## config.mk

```make
export PLATFORM = ihp-sg13g2
export DESIGN_NAME = mul_issuer
export DESIGN_NICKNAME = d
export VERILOG_FILES = /design/src/rtl/mul_pkg.sv /design/src/rtl/mul_watchdog.sv /design/src/rtl/mul_issuer.sv
export SDC_FILE = /design/constraint.sdc
export NUM_CORES = 1
export LEC_CHECK = 0
export ABC_AREA = 1
export ABC_CLOCK_PERIOD_IN_PS = 2800
export BUFFER_PORTS_ARGS = -buffer_cell sg13g2_buf_2
export CAP_MARGIN = 20
export CORE_MARGIN = 20
export CORE_UTILIZATION = 50
export CTS_BUF_LIST = sg13g2_buf_4 sg13g2_buf_8
export DETAILED_ROUTE_END_ITERATION = 8
export GPL_TIMING_DRIVEN = 0
export PLACE_DENSITY_LB_ADDON = 0.08
export SLEW_MARGIN = 20
export SYNTH_ARGS = -nofsm -noshare
export SYNTH_HDL_FRONTEND = slang
export SYNTH_SLANG_ARGS = --single-unit
```

## constraint.sdc

```tcl
create_clock -name clk -period 2.8 [get_ports clk]
set_input_delay 0.14 -clock clk [delete_from_list [all_inputs] [get_ports clk]]
set_output_delay 0.14 -clock clk [all_outputs]
set_load 0.01 [all_outputs]
```

## src/rtl/mul_pkg.sv

```systemverilog
// Shared definitions for the sequential-multiplier issuer: default widths,
// the default watchdog limit and the issuer state encoding.
package mul_pkg;

  localparam int MUL_OP_W    = 4;
  localparam int MUL_PROD_W  = 8;
  localparam int MUL_TIMEOUT = 15;

  typedef enum logic [1:0] {
    IDLE = 2'd0,
    LOAD = 2'd1,
    WAIT = 2'd2,
    HOLD = 2'd3
  } mul_iss_state_e;

endpackage

```

## src/rtl/mul_watchdog.sv

```systemverilog
// WAIT-phase cycle counter for the multiplier issuer; flags an operation that
// has used up its TIMEOUT budget of WAIT cycles.
module mul_watchdog
  import mul_pkg::*;
#(
  parameter int TIMEOUT = MUL_TIMEOUT
) (
  input  logic clk,
  input  logic rst,
  input  logic clr,
  input  logic en,
  output logic expired
);

  logic [7:0] cnt_q;
  logic [7:0] cnt_d;

  always_comb begin
    cnt_d = cnt_q;
    if (clr) begin
      cnt_d = 8'd0;
    end else if (en && (cnt_q != 8'hFF)) begin
      cnt_d = cnt_q + 8'd1;
    end
  end

  // Raised in the WAIT cycle whose closing edge brings the count to TIMEOUT,
  // so the owner can act on that same edge.
  assign expired = (({1'b0, cnt_q} + 9'd1) == 9'(TIMEOUT));

  always_ff @(posedge clk or posedge rst) begin
    if (rst) begin
      cnt_q <= 8'd0;
    end else begin
      cnt_q <= cnt_d;
    end
  end

endmodule

```

## src/rtl/mul_issuer.sv

```systemverilog
// Initiator-side controller for the 4-bit sequential multiplier: takes operand
// pairs from a valid/ready stream, launches the multiplier and returns results.
module mul_issuer
  import mul_pkg::*;
#(
  parameter int OP_W    = MUL_OP_W,
  parameter int PROD_W  = MUL_PROD_W,
  parameter int TIMEOUT = MUL_TIMEOUT
) (
  input  logic              clk,
  input  logic              rst,
  input  logic              in_valid,
  output logic              in_ready,
  input  logic [OP_W-1:0]   in_a,
  input  logic [OP_W-1:0]   in_b,
  output logic [OP_W-1:0]   a,
  output logic [OP_W-1:0]   b,
  output logic              load,
  input  logic              op_ready,
  input  logic [PROD_W-1:0] product,
  output logic              res_valid,
  input  logic              res_ready,
  output logic [PROD_W-1:0] res_product,
  output logic              res_timeout,
  output logic [7:0]        op_count
);

  mul_iss_state_e state_q, state_d;
  logic [OP_W-1:0]   a_q, a_d;
  logic [OP_W-1:0]   b_q, b_d;
  logic [PROD_W-1:0] res_product_q, res_product_d;
  logic              res_timeout_q, res_timeout_d;
  logic [7:0]        op_count_q, op_count_d;
  logic              live_q, live_d;
  logic              wd_clr;
  logic              wd_en;
  logic              wd_expired;

  // Keeps in_ready low until the first clock edge after reset release.
  assign live_d = 1'b1;

  assign wd_clr = (state_q == LOAD);
  assign wd_en  = (state_q == WAIT);

  mul_watchdog #(
    .TIMEOUT (TIMEOUT)
  ) u_watchdog (
    .clk     (clk),
    .rst     (rst),
    .clr     (wd_clr),
    .en      (wd_en),
    .expired (wd_expired)
  );

  always_comb begin
    state_d       = state_q;
    a_d           = a_q;
    b_d           = b_q;
    res_product_d = res_product_q;
    res_timeout_d = res_timeout_q;
    op_count_d    = op_count_q;
    in_ready      = 1'b0;
    load          = 1'b0;
    res_valid     = 1'b0;
    case (state_q)
      IDLE: begin
        in_ready = live_q;
        if (in_valid && live_q) begin
          a_d     = in_a;
          b_d     = in_b;
          state_d = LOAD;
        end
      end
      LOAD: begin
        load    = 1'b1;
        state_d = WAIT;
      end
      WAIT: begin
        // A completion arriving on the expiry cycle still counts as a product.
        if (op_ready) begin
          res_product_d = product;
          res_timeout_d = 1'b0;
          op_count_d    = op_count_q + 8'd1;
          state_d       = HOLD;
        end else if (wd_expired) begin
          res_product_d = '0;
          res_timeout_d = 1'b1;
          state_d       = HOLD;
        end
      end
      HOLD: begin
        res_valid = 1'b1;
        if (res_ready) begin
          state_d = IDLE;
        end
      end
      default: state_d = IDLE;
    endcase
  end

  always_ff @(posedge clk or posedge rst) begin
    if (rst) begin
      state_q       <= IDLE;
      a_q           <= '0;
      b_q           <= '0;
      res_product_q <= '0;
      res_timeout_q <= 1'b0;
      op_count_q    <= 8'd0;
      live_q        <= 1'b0;
    end else begin
      state_q       <= state_d;
      a_q           <= a_d;
      b_q           <= b_d;
      res_product_q <= res_product_d;
      res_timeout_q <= res_timeout_d;
      op_count_q    <= op_count_d;
      live_q        <= live_d;
    end
  end

  assign a           = a_q;
  assign b           = b_q;
  assign res_product = res_product_q;
  assign res_timeout = res_timeout_q;
  assign op_count    = op_count_q;

endmodule
```

==> results of run 1 <==
==> state kept, by name, summed over array words and instances (netlist names) <==
name and cells:
op_count 8, res_product 8, u_watchdog.cnt_q 8, a 4
b 4, state_q 2, live_q 1, res_timeout 1
==> worst max-delay path, cell delays in order, from the launching register on <==
cell	delay, ns
dfrbpq_1	0.23
nand2_2	0.12
nor2_1	0.14
nand3_1	0.16
nand3_1	0.07
nand2_1	0.07
nand2_2	0.06
buf_1	0.17
nand3_1	0.11
nand2_1	0.04
==> synthesized netlist by cell type (2+ instances only) <==
cell and n:
mux2_1 8, nand4_1 4, xor2_1 3, o21ai_1 5
buf_1 3, inv_1 15, nor2b_1 3, dfrbpq_1 36
a21oi_1 5, nand2_2 6, nand3_1 18, xnor2_1 4
nor2_1 4, inv_2 2, nand2_1 32
==> where the power goes <==
group,switching [W],internal (W)
sequential,0.0000845,0.000959
combinational,0.000236,0.000209
clock,0.000113,0.000122
total,0.000433,0.00129
==> layout make-up <==
class / count / area (um^2) / share of cell area [%]
buffer: 3 / 21.8 / 0.614
sequential: 36 / 1760 / 49.7
inverter: 17 / 96.2 / 2.71
timing repair buffer: 58 / 508 / 14.3
clock buffer: 9 / 131 / 3.68
tie: 1 / 7.26 / 0.205
clock inverter: 4 / 21.8 / 0.614
multi-input combinational: 100 / 996 / 28.1
==> metal layers <==
| layer | share of wire, % | GRT usage (%) |
|---|---|---|
| Metal2 | 54 | 15.2 |
| Metal3 | 45 | 9.10 |
| Metal4 | 1.8 | 0 |
| Metal5 | 0 | 0 |
==> through the flow <==
step | utilization [%] | cell area (um^2) | setup slack [ns] | hold WS, ns
after floorplan | - | 2880 | 1.83 | 0.243
after global placement | 61.3 | 3320 | 1.55 | 0.269
after detailed placement | 62.7 | 3390 | 1.52 | 0.278
after CTS | 65.5 | 3550 | 1.51 | 0.0777
after global routing | 65.5 | 3550 | 1.31 | 0.0696
final | 65.5 | 3550 | 1.51 | 0.0862
==> cells in the final DEF, fill, tap and decap left out, types with 4 or more instances in the layout <==
| master | count |
|---|---|
| buf_2 | 48 |
| dfrbpq_1 | 36 |
| nand2_1 | 32 |
| inv_1 | 19 |
| nand3_1 | 18 |
| buf_1 | 13 |
| buf_4 | 9 |
| mux2_1 | 8 |
| nand2_2 | 6 |
| a21oi_1 | 5 |
| o21ai_1 | 5 |
| nand4_1 | 4 |
| nor2_1 | 4 |
| xnor2_1 | 4 |
==> path summary, 6_finish.rpt <==
kind | to | slack [ns]
max | res_product[0]$_DFFE_PP0P_ | 1.51
min | res_product[7]$_DFFE_PP0P_ | 0.09
max reg2reg | res_product[0]$_DFFE_PP0P_ | 1.51
min reg2reg | op_count[7]$_DFFE_PP0P_ | 0.29
max in group asynchronous | a[0]$_DFFE_PP0P_ | 2.17
min in group asynchronous | u_watchdog.cnt_q[6]$_DFFE_PP0P_ | 0.32
==> cell families after synthesis <==
logic type      after synthesis  synth area share, %
buf+inv                      20                 4.09
xor+xnor                      7                 3.52
compound gates               12                 4.02
other cells                   1                0.252
mux                           8                 5.03
flops                        36                 61.1
simple gates                 73                 21.9
==> results.py, run 1 <==
metrics = {
    "sta": {
        "drv_slew": 0,
        "maxSlewHeadroom_pct": 90.7,
        "fin_skew_ns": 0.00304,
        "post-route-period-util_pct": 46.2,
        "min_period_ns": 1.29,
        "clock.fmax_ghz": 0.773,
        "final.setup.tns_ns": 0,
        "setup_violations": 0,
        "hold_violations": 0,
        "worst_pin_slew_ns": 0.234,
        "drv_fanout": 0,
        "rsz0062_at_grt": "no",
    },
    "logic_synthesis": {
        "syn_area_mm2": 0.00288,
        "synth_ff_type": "dfrbpq_1",
        "synth_top_area_cell": "dfrbpq_1",
        "avgSynthCellArea_um2": 18.4,
        "synth_warnings": 1,
        "synth_nets": 178,
        "ys_ff_latch": 36,
        "synth.top_cells.by_area": "dfrbpq_1, nand2_1, nand3_1",
        "yosys.area.top_type_share_pct": 61.1,
        "syn_inst": 157,
        "ys_seq_area_share_pct": 61.1,
        "ys_types": 24,
    },
    "clocking": {
        "clock_tree.htree_level_count": 3,
        "clock_latency_ns": 0.22,
        "root_buffer": "buf_4",
        "cts_resized": 0,
        "postCtsHoldBufs": 0,
        "clk_pin_slew_ns": 0.04,
        "cts_tree": "done",
        "clockBufferDepth": 2,
        "clock_sinks": 36,
        "cts_setup_buffers": 0,
        "cts_made_buffers": 9,
    },
    "critical_path": {
        "timing.rr.start": "u_watchdog.cnt_q[1]$_DFFE_PP0P_",
        "startpoint": "u_watchdog.cnt_q[1]$_DFFE_PP0P_",
        "critPathArrivalTime_ns": 1.40,
        "path_max_fanout": 8,
        "required_ns": 2.90,
        "start_kind": "flip-flop",
        "end_kind": "flip-flop",
        "crit_type": "reg2reg",
        "reg2reg_depth": 9,
    },
    "floorplan": {
        "design.core.area_mm2": 0.00541,
        "n_tap_cell": 0,
        "initial_core_util_pct": 53.3,
        "die_h_um": 116,
        "rows": 19,
        "die-area_mm2": 0.0134,
        "io_pins": 49,
        "die_w_um": 116,
    },
    "drt": {
        "metal4_length_um": 99,
        "drt-wirelength-per-cell_um": 24.2,
        "drtIter0Drc": 74,
        "finalWirelength_mm": 5.51,
        "drc": 0,
        "wl_metal2_mm": 2.95,
        "vias": 1287,
        "firstDrtPassIters": 3,
        "ant_nets": 0,
        "via_per_inst": 5.64,
        "route.metal3.wl_mm": 2.46,
    },
    "grt": {
        "grt_overflow": 0,
        "grt_pass1_vias": 1308,
        "grt_start_max_net_pins": 9,
        "grt_pass1_wl_mm": 8.60,
        "antenna_found_initial": 0,
        "grt_usage_pct": 5.87,
    },
    "power": {
        "p_total_w": 0.00172,
        "power_density_mw_per_mm2": 486,
        "power.leakage_nw": 138,
        "ir_drop_v": 0.00376,
    },
    "worst_hold_path": {
        "min-delay-path-class": "in2reg",
        "min_path_cells": 3,
        "hp-start": "product[7]",
    },
    "cells_and_area": {
        "n_antenna_cell": 0,
        "syn2layout_area_growth_pct": 22.9,
        "fillers": 265,
        "finalNonFillerCells": 228,
        "layout-drive-gt1-share_pct": 29.8,
        "nNetsFinal": 247,
    },
    "place": {
        "dp_cells": 215,
        "routabilityCongestion": 0.543,
        "portBuffers": 48,
        "dp_hpwl_mm": 4.49,
    },
    "outcome": {
        "outcome": "completed",
    },
    "job": {
        "drv_cap": 0,
    },
}
Power figures use the tool's default switching activity.
==> run 2: changes to the inputs <==
--- a/config.mk
+++ b/config.mk
@@ -6,7 +6,7 @@
 export NUM_CORES = 1
 export LEC_CHECK = 0
 export ABC_AREA = 1
-export ABC_CLOCK_PERIOD_IN_PS = 2800
+export ABC_CLOCK_PERIOD_IN_PS = 1300
 export BUFFER_PORTS_ARGS = -buffer_cell sg13g2_buf_2
 export CAP_MARGIN = 20
 export CORE_MARGIN = 20
==> constraint.sdc (replaced) <==
create_clock -name clk -period 1.3 [get_ports clk]
set_input_delay 0.065 -clock clk [delete_from_list [all_inputs] [get_ports clk]]
set_output_delay 0.065 -clock clk [all_outputs]
set_load 0.01 [all_outputs]
==> run 2 against run 1 <==
Cell count increased by 1.8%. Clock skew increased by 0.00072 ns. Sequential share of layout area decreased by 0.73 points. Die area unchanged. Global-route usage unchanged. Via count increased by 2.2%. Non-clock buffer count increased by 4. Worst setup slack got worse by 1.4 ns. Critical path depth decreased by 1. Maximum frequency increased by 10%. Cell area increased by 1.5%. Largest power group unchanged. Highest routed layer unchanged.
==> results.py, run 2 (same netlist as run 1, synthesis figures left out) <==
metrics = {
    "floorplan": {
        "die_h_um": 116,
        "io_pins": 49,
        "design.core.area_mm2": 0.00541,
        "n_tap_cell": 0,
        "die-area_mm2": 0.0134,
        "initial_core_util_pct": 53.3,
        "die_w_um": 116,
        "rows": 19,
    },
    "critical_path": {
        "start_kind": "flip-flop",
        "r2r_end": "res_product[5]$_DFFE_PP0P_",
        "critPathArrivalTime_ns": 1.27,
        "end_kind": "flip-flop",
        "required_ns": 1.40,
        "reg2reg_depth": 8,
        "path_max_fanout": 8,
        "r2r_slack_ns": 0.13,
        "timing.rr.start": "u_watchdog.cnt_q[1]$_DFFE_PP0P_",
        "crit_type": "reg2reg",
    },
    "outcome": {
        "outcome": "completed",
    },
    "worst_hold_path": {
        "hp-start": "product[7]",
        "min_to": "res_product[7]$_DFFE_PP0P_",
        "min_path_cells": 3,
        "min-delay-path-class": "in2reg",
    },
    "sta": {
        "worst_pin_slew_ns": 0.234,
        "clock.fmax_ghz": 0.851,
        "drv_slew": 0,
        "maxSlewHeadroom_pct": 90.7,
        "drv_fanout": 0,
        "post-route-period-util_pct": 90.4,
        "min_period_ns": 1.17,
        "hold_violations": 0,
        "setup_violations": 0,
        "postLayoutSetupSlackWorst_ns": 0.125,
        "fin_skew_ns": 0.00376,
    },
    "drt": {
        "wl_metal2_mm": 2.93,
        "metal4_length_um": 163,
        "drc": 0,
        "firstDrtPassIters": 5,
        "via_per_inst": 5.67,
        "vias": 1315,
        "route.metal3.wl_mm": 2.46,
        "ant_nets": 0,
        "drt-wirelength-per-cell_um": 23.9,
        "finalWirelength_mm": 5.55,
        "drtIter0Drc": 79,
    },
    "power": {
        "p_total_w": 0.00371,
        "switching_share_pct": 25.1,
        "ir_drop_v": 0.00816,
        "p_int_w": 0.00278,
        "power.share.clock_pct": 13.6,
        "seqPwrFrac_pct": 60.5,
        "p_switching_w": 0.000932,
        "power_density_mw_per_mm2": 1030,
        "combPwrFrac_pct": 25.9,
        "power.leakage_nw": 136,
    },
    "place": {
        "dp_hpwl_mm": 4.49,
        "portBuffers": 48,
        "place_worst_setup_slack_ns": 0.0230,
        "place_area_mm2": 0.00339,
        "routabilityCongestion": 0.543,
    },
    "grt": {
        "antenna_found_initial": 0,
        "grt_usage_pct": 5.87,
        "grt_pass1_wl_mm": 8.60,
        "grt_start_max_net_pins": 9,
        "grt_pass1_vias": 1308,
        "grt_overflow": 0,
    },
    "cells_and_area": {
        "layout-drive-gt1-share_pct": 30.2,
        "syn2layout_area_growth_pct": 24.7,
        "final_area_mm2": 0.00360,
        "nNetsFinal": 251,
        "final_common_cell": "buf_2",
        "n_antenna_cell": 0,
        "final_cell_mix": "buf_2, dfrbpq_1, nand2_1",
    },
    "clocking": {
        "clk_pin_slew_ns": 0.04,
        "root_buffer": "buf_4",
        "cts_made_buffers": 9,
        "clockBufferDepth": 2,
        "clock_tree.htree_level_count": 3,
        "clock_sinks": 36,
        "cts_tree": "done",
        "clock_latency_ns": 0.22,
    },
    "job": {
        "drv_cap": 0,
    },
}
## run 2: cell count changes in the layout (fill, tap and decap cells not counted), sizes merged
cell / delta
dlygate4sd3: +2
buf: +2
## run 2: worst max-delay path by stage
stage | slack (ns) | depth (start not counted) | startpoint | endpoint
after global placement | 0.13 | 2 | rst | res_product[7]$_DFFE_PP0P_
after CTS | 0.01 | 9 | u_watchdog.cnt_q[1]$_DFFE_PP0P_ | res_product[0]$_DFFE_PP0P_
after floorplan | 0.34 | 8 | u_watchdog.cnt_q[1]$_DFFE_PP0P_ | u_watchdog.cnt_q[1]$_DFFE_PP0P_
final | 0.13 | 8 | u_watchdog.cnt_q[1]$_DFFE_PP0P_ | res_product[5]$_DFFE_PP0P_
after detailed placement | 0.02 | 9 | u_watchdog.cnt_q[1]$_DFFE_PP0P_ | res_product[0]$_DFFE_PP0P_
after global routing | -0.004 | 9 | u_watchdog.cnt_q[1]$_DFFE_PP0P_ | res_product[5]$_DFFE_PP0P_
## run 2: stage by stage
step / hold WS, ns / cells / utilization, % / setup TNS, ns
after floorplan: 0.168 / 157 / - / 0
after global placement: 0.233 / 205 / 61.3 / 0
after detailed placement: 0.237 / 215 / 62.7 / 0
after CTS: 0.00266 / 228 / 65.5 / 0
after global routing: 0.000921 / 232 / 66.5 / -0.00445
final: 0.0140 / 232 / 66.5 / 0
## run 2: timing repair
| action | CTS | global route |
|---|---|---|
| hold buffers | 0 | 2 |
| setup endpoints to repair | 0 | 8 |
| setup buffers | 0 | 2 |
| gates resized for setup | 0 | 2 |
| endpoints found under the hold margin | 0 | 2 |
## run 2: cell type report
cell class	count	area (um^2)
timing repair buffer	62	557
clock inverter	4	21.8
tie	1	7.26
buffer	3	21.8
multi-input combinational	100	1000
clock buffer	9	131
inverter	17	96.2
sequential	36	1760
fill	259	1810
## run 2: power groups by stage
stage / clock (W) / combinational [W] / sequential [W]
floorplan: 0 / 0.000492 / 0.00229
global placement: 0 / 0.000921 / 0.00225
detailed placement: 0 / 0.000969 / 0.00227
CTS: 0.000521 / 0.000974 / 0.00225
global route: 0.000557 / 0.00107 / 0.00229
finish: 0.000504 / 0.000961 / 0.00225
## run 2: worst max-delay path, cell delays in order, from the launching register on
cell      delay (ns)
dfrbpq_1        0.24
nand2_2         0.13
nor3_2          0.10
nand4_1         0.19
nand2_1         0.08
nand2_2         0.08
buf_2           0.14
nand3_1         0.05
nand2_1         0.05
## run 2: per-layer routing
layer | global-route usage (%) | vias to the layer above | share of wire, %
Metal1 | - | 694 | -
Metal2 | 15.2 | 596 | 53
Metal3 | 9.10 | 25 | 44
Metal4 | 0 | 0 | 2.9
Metal5 | 0 | - | 0
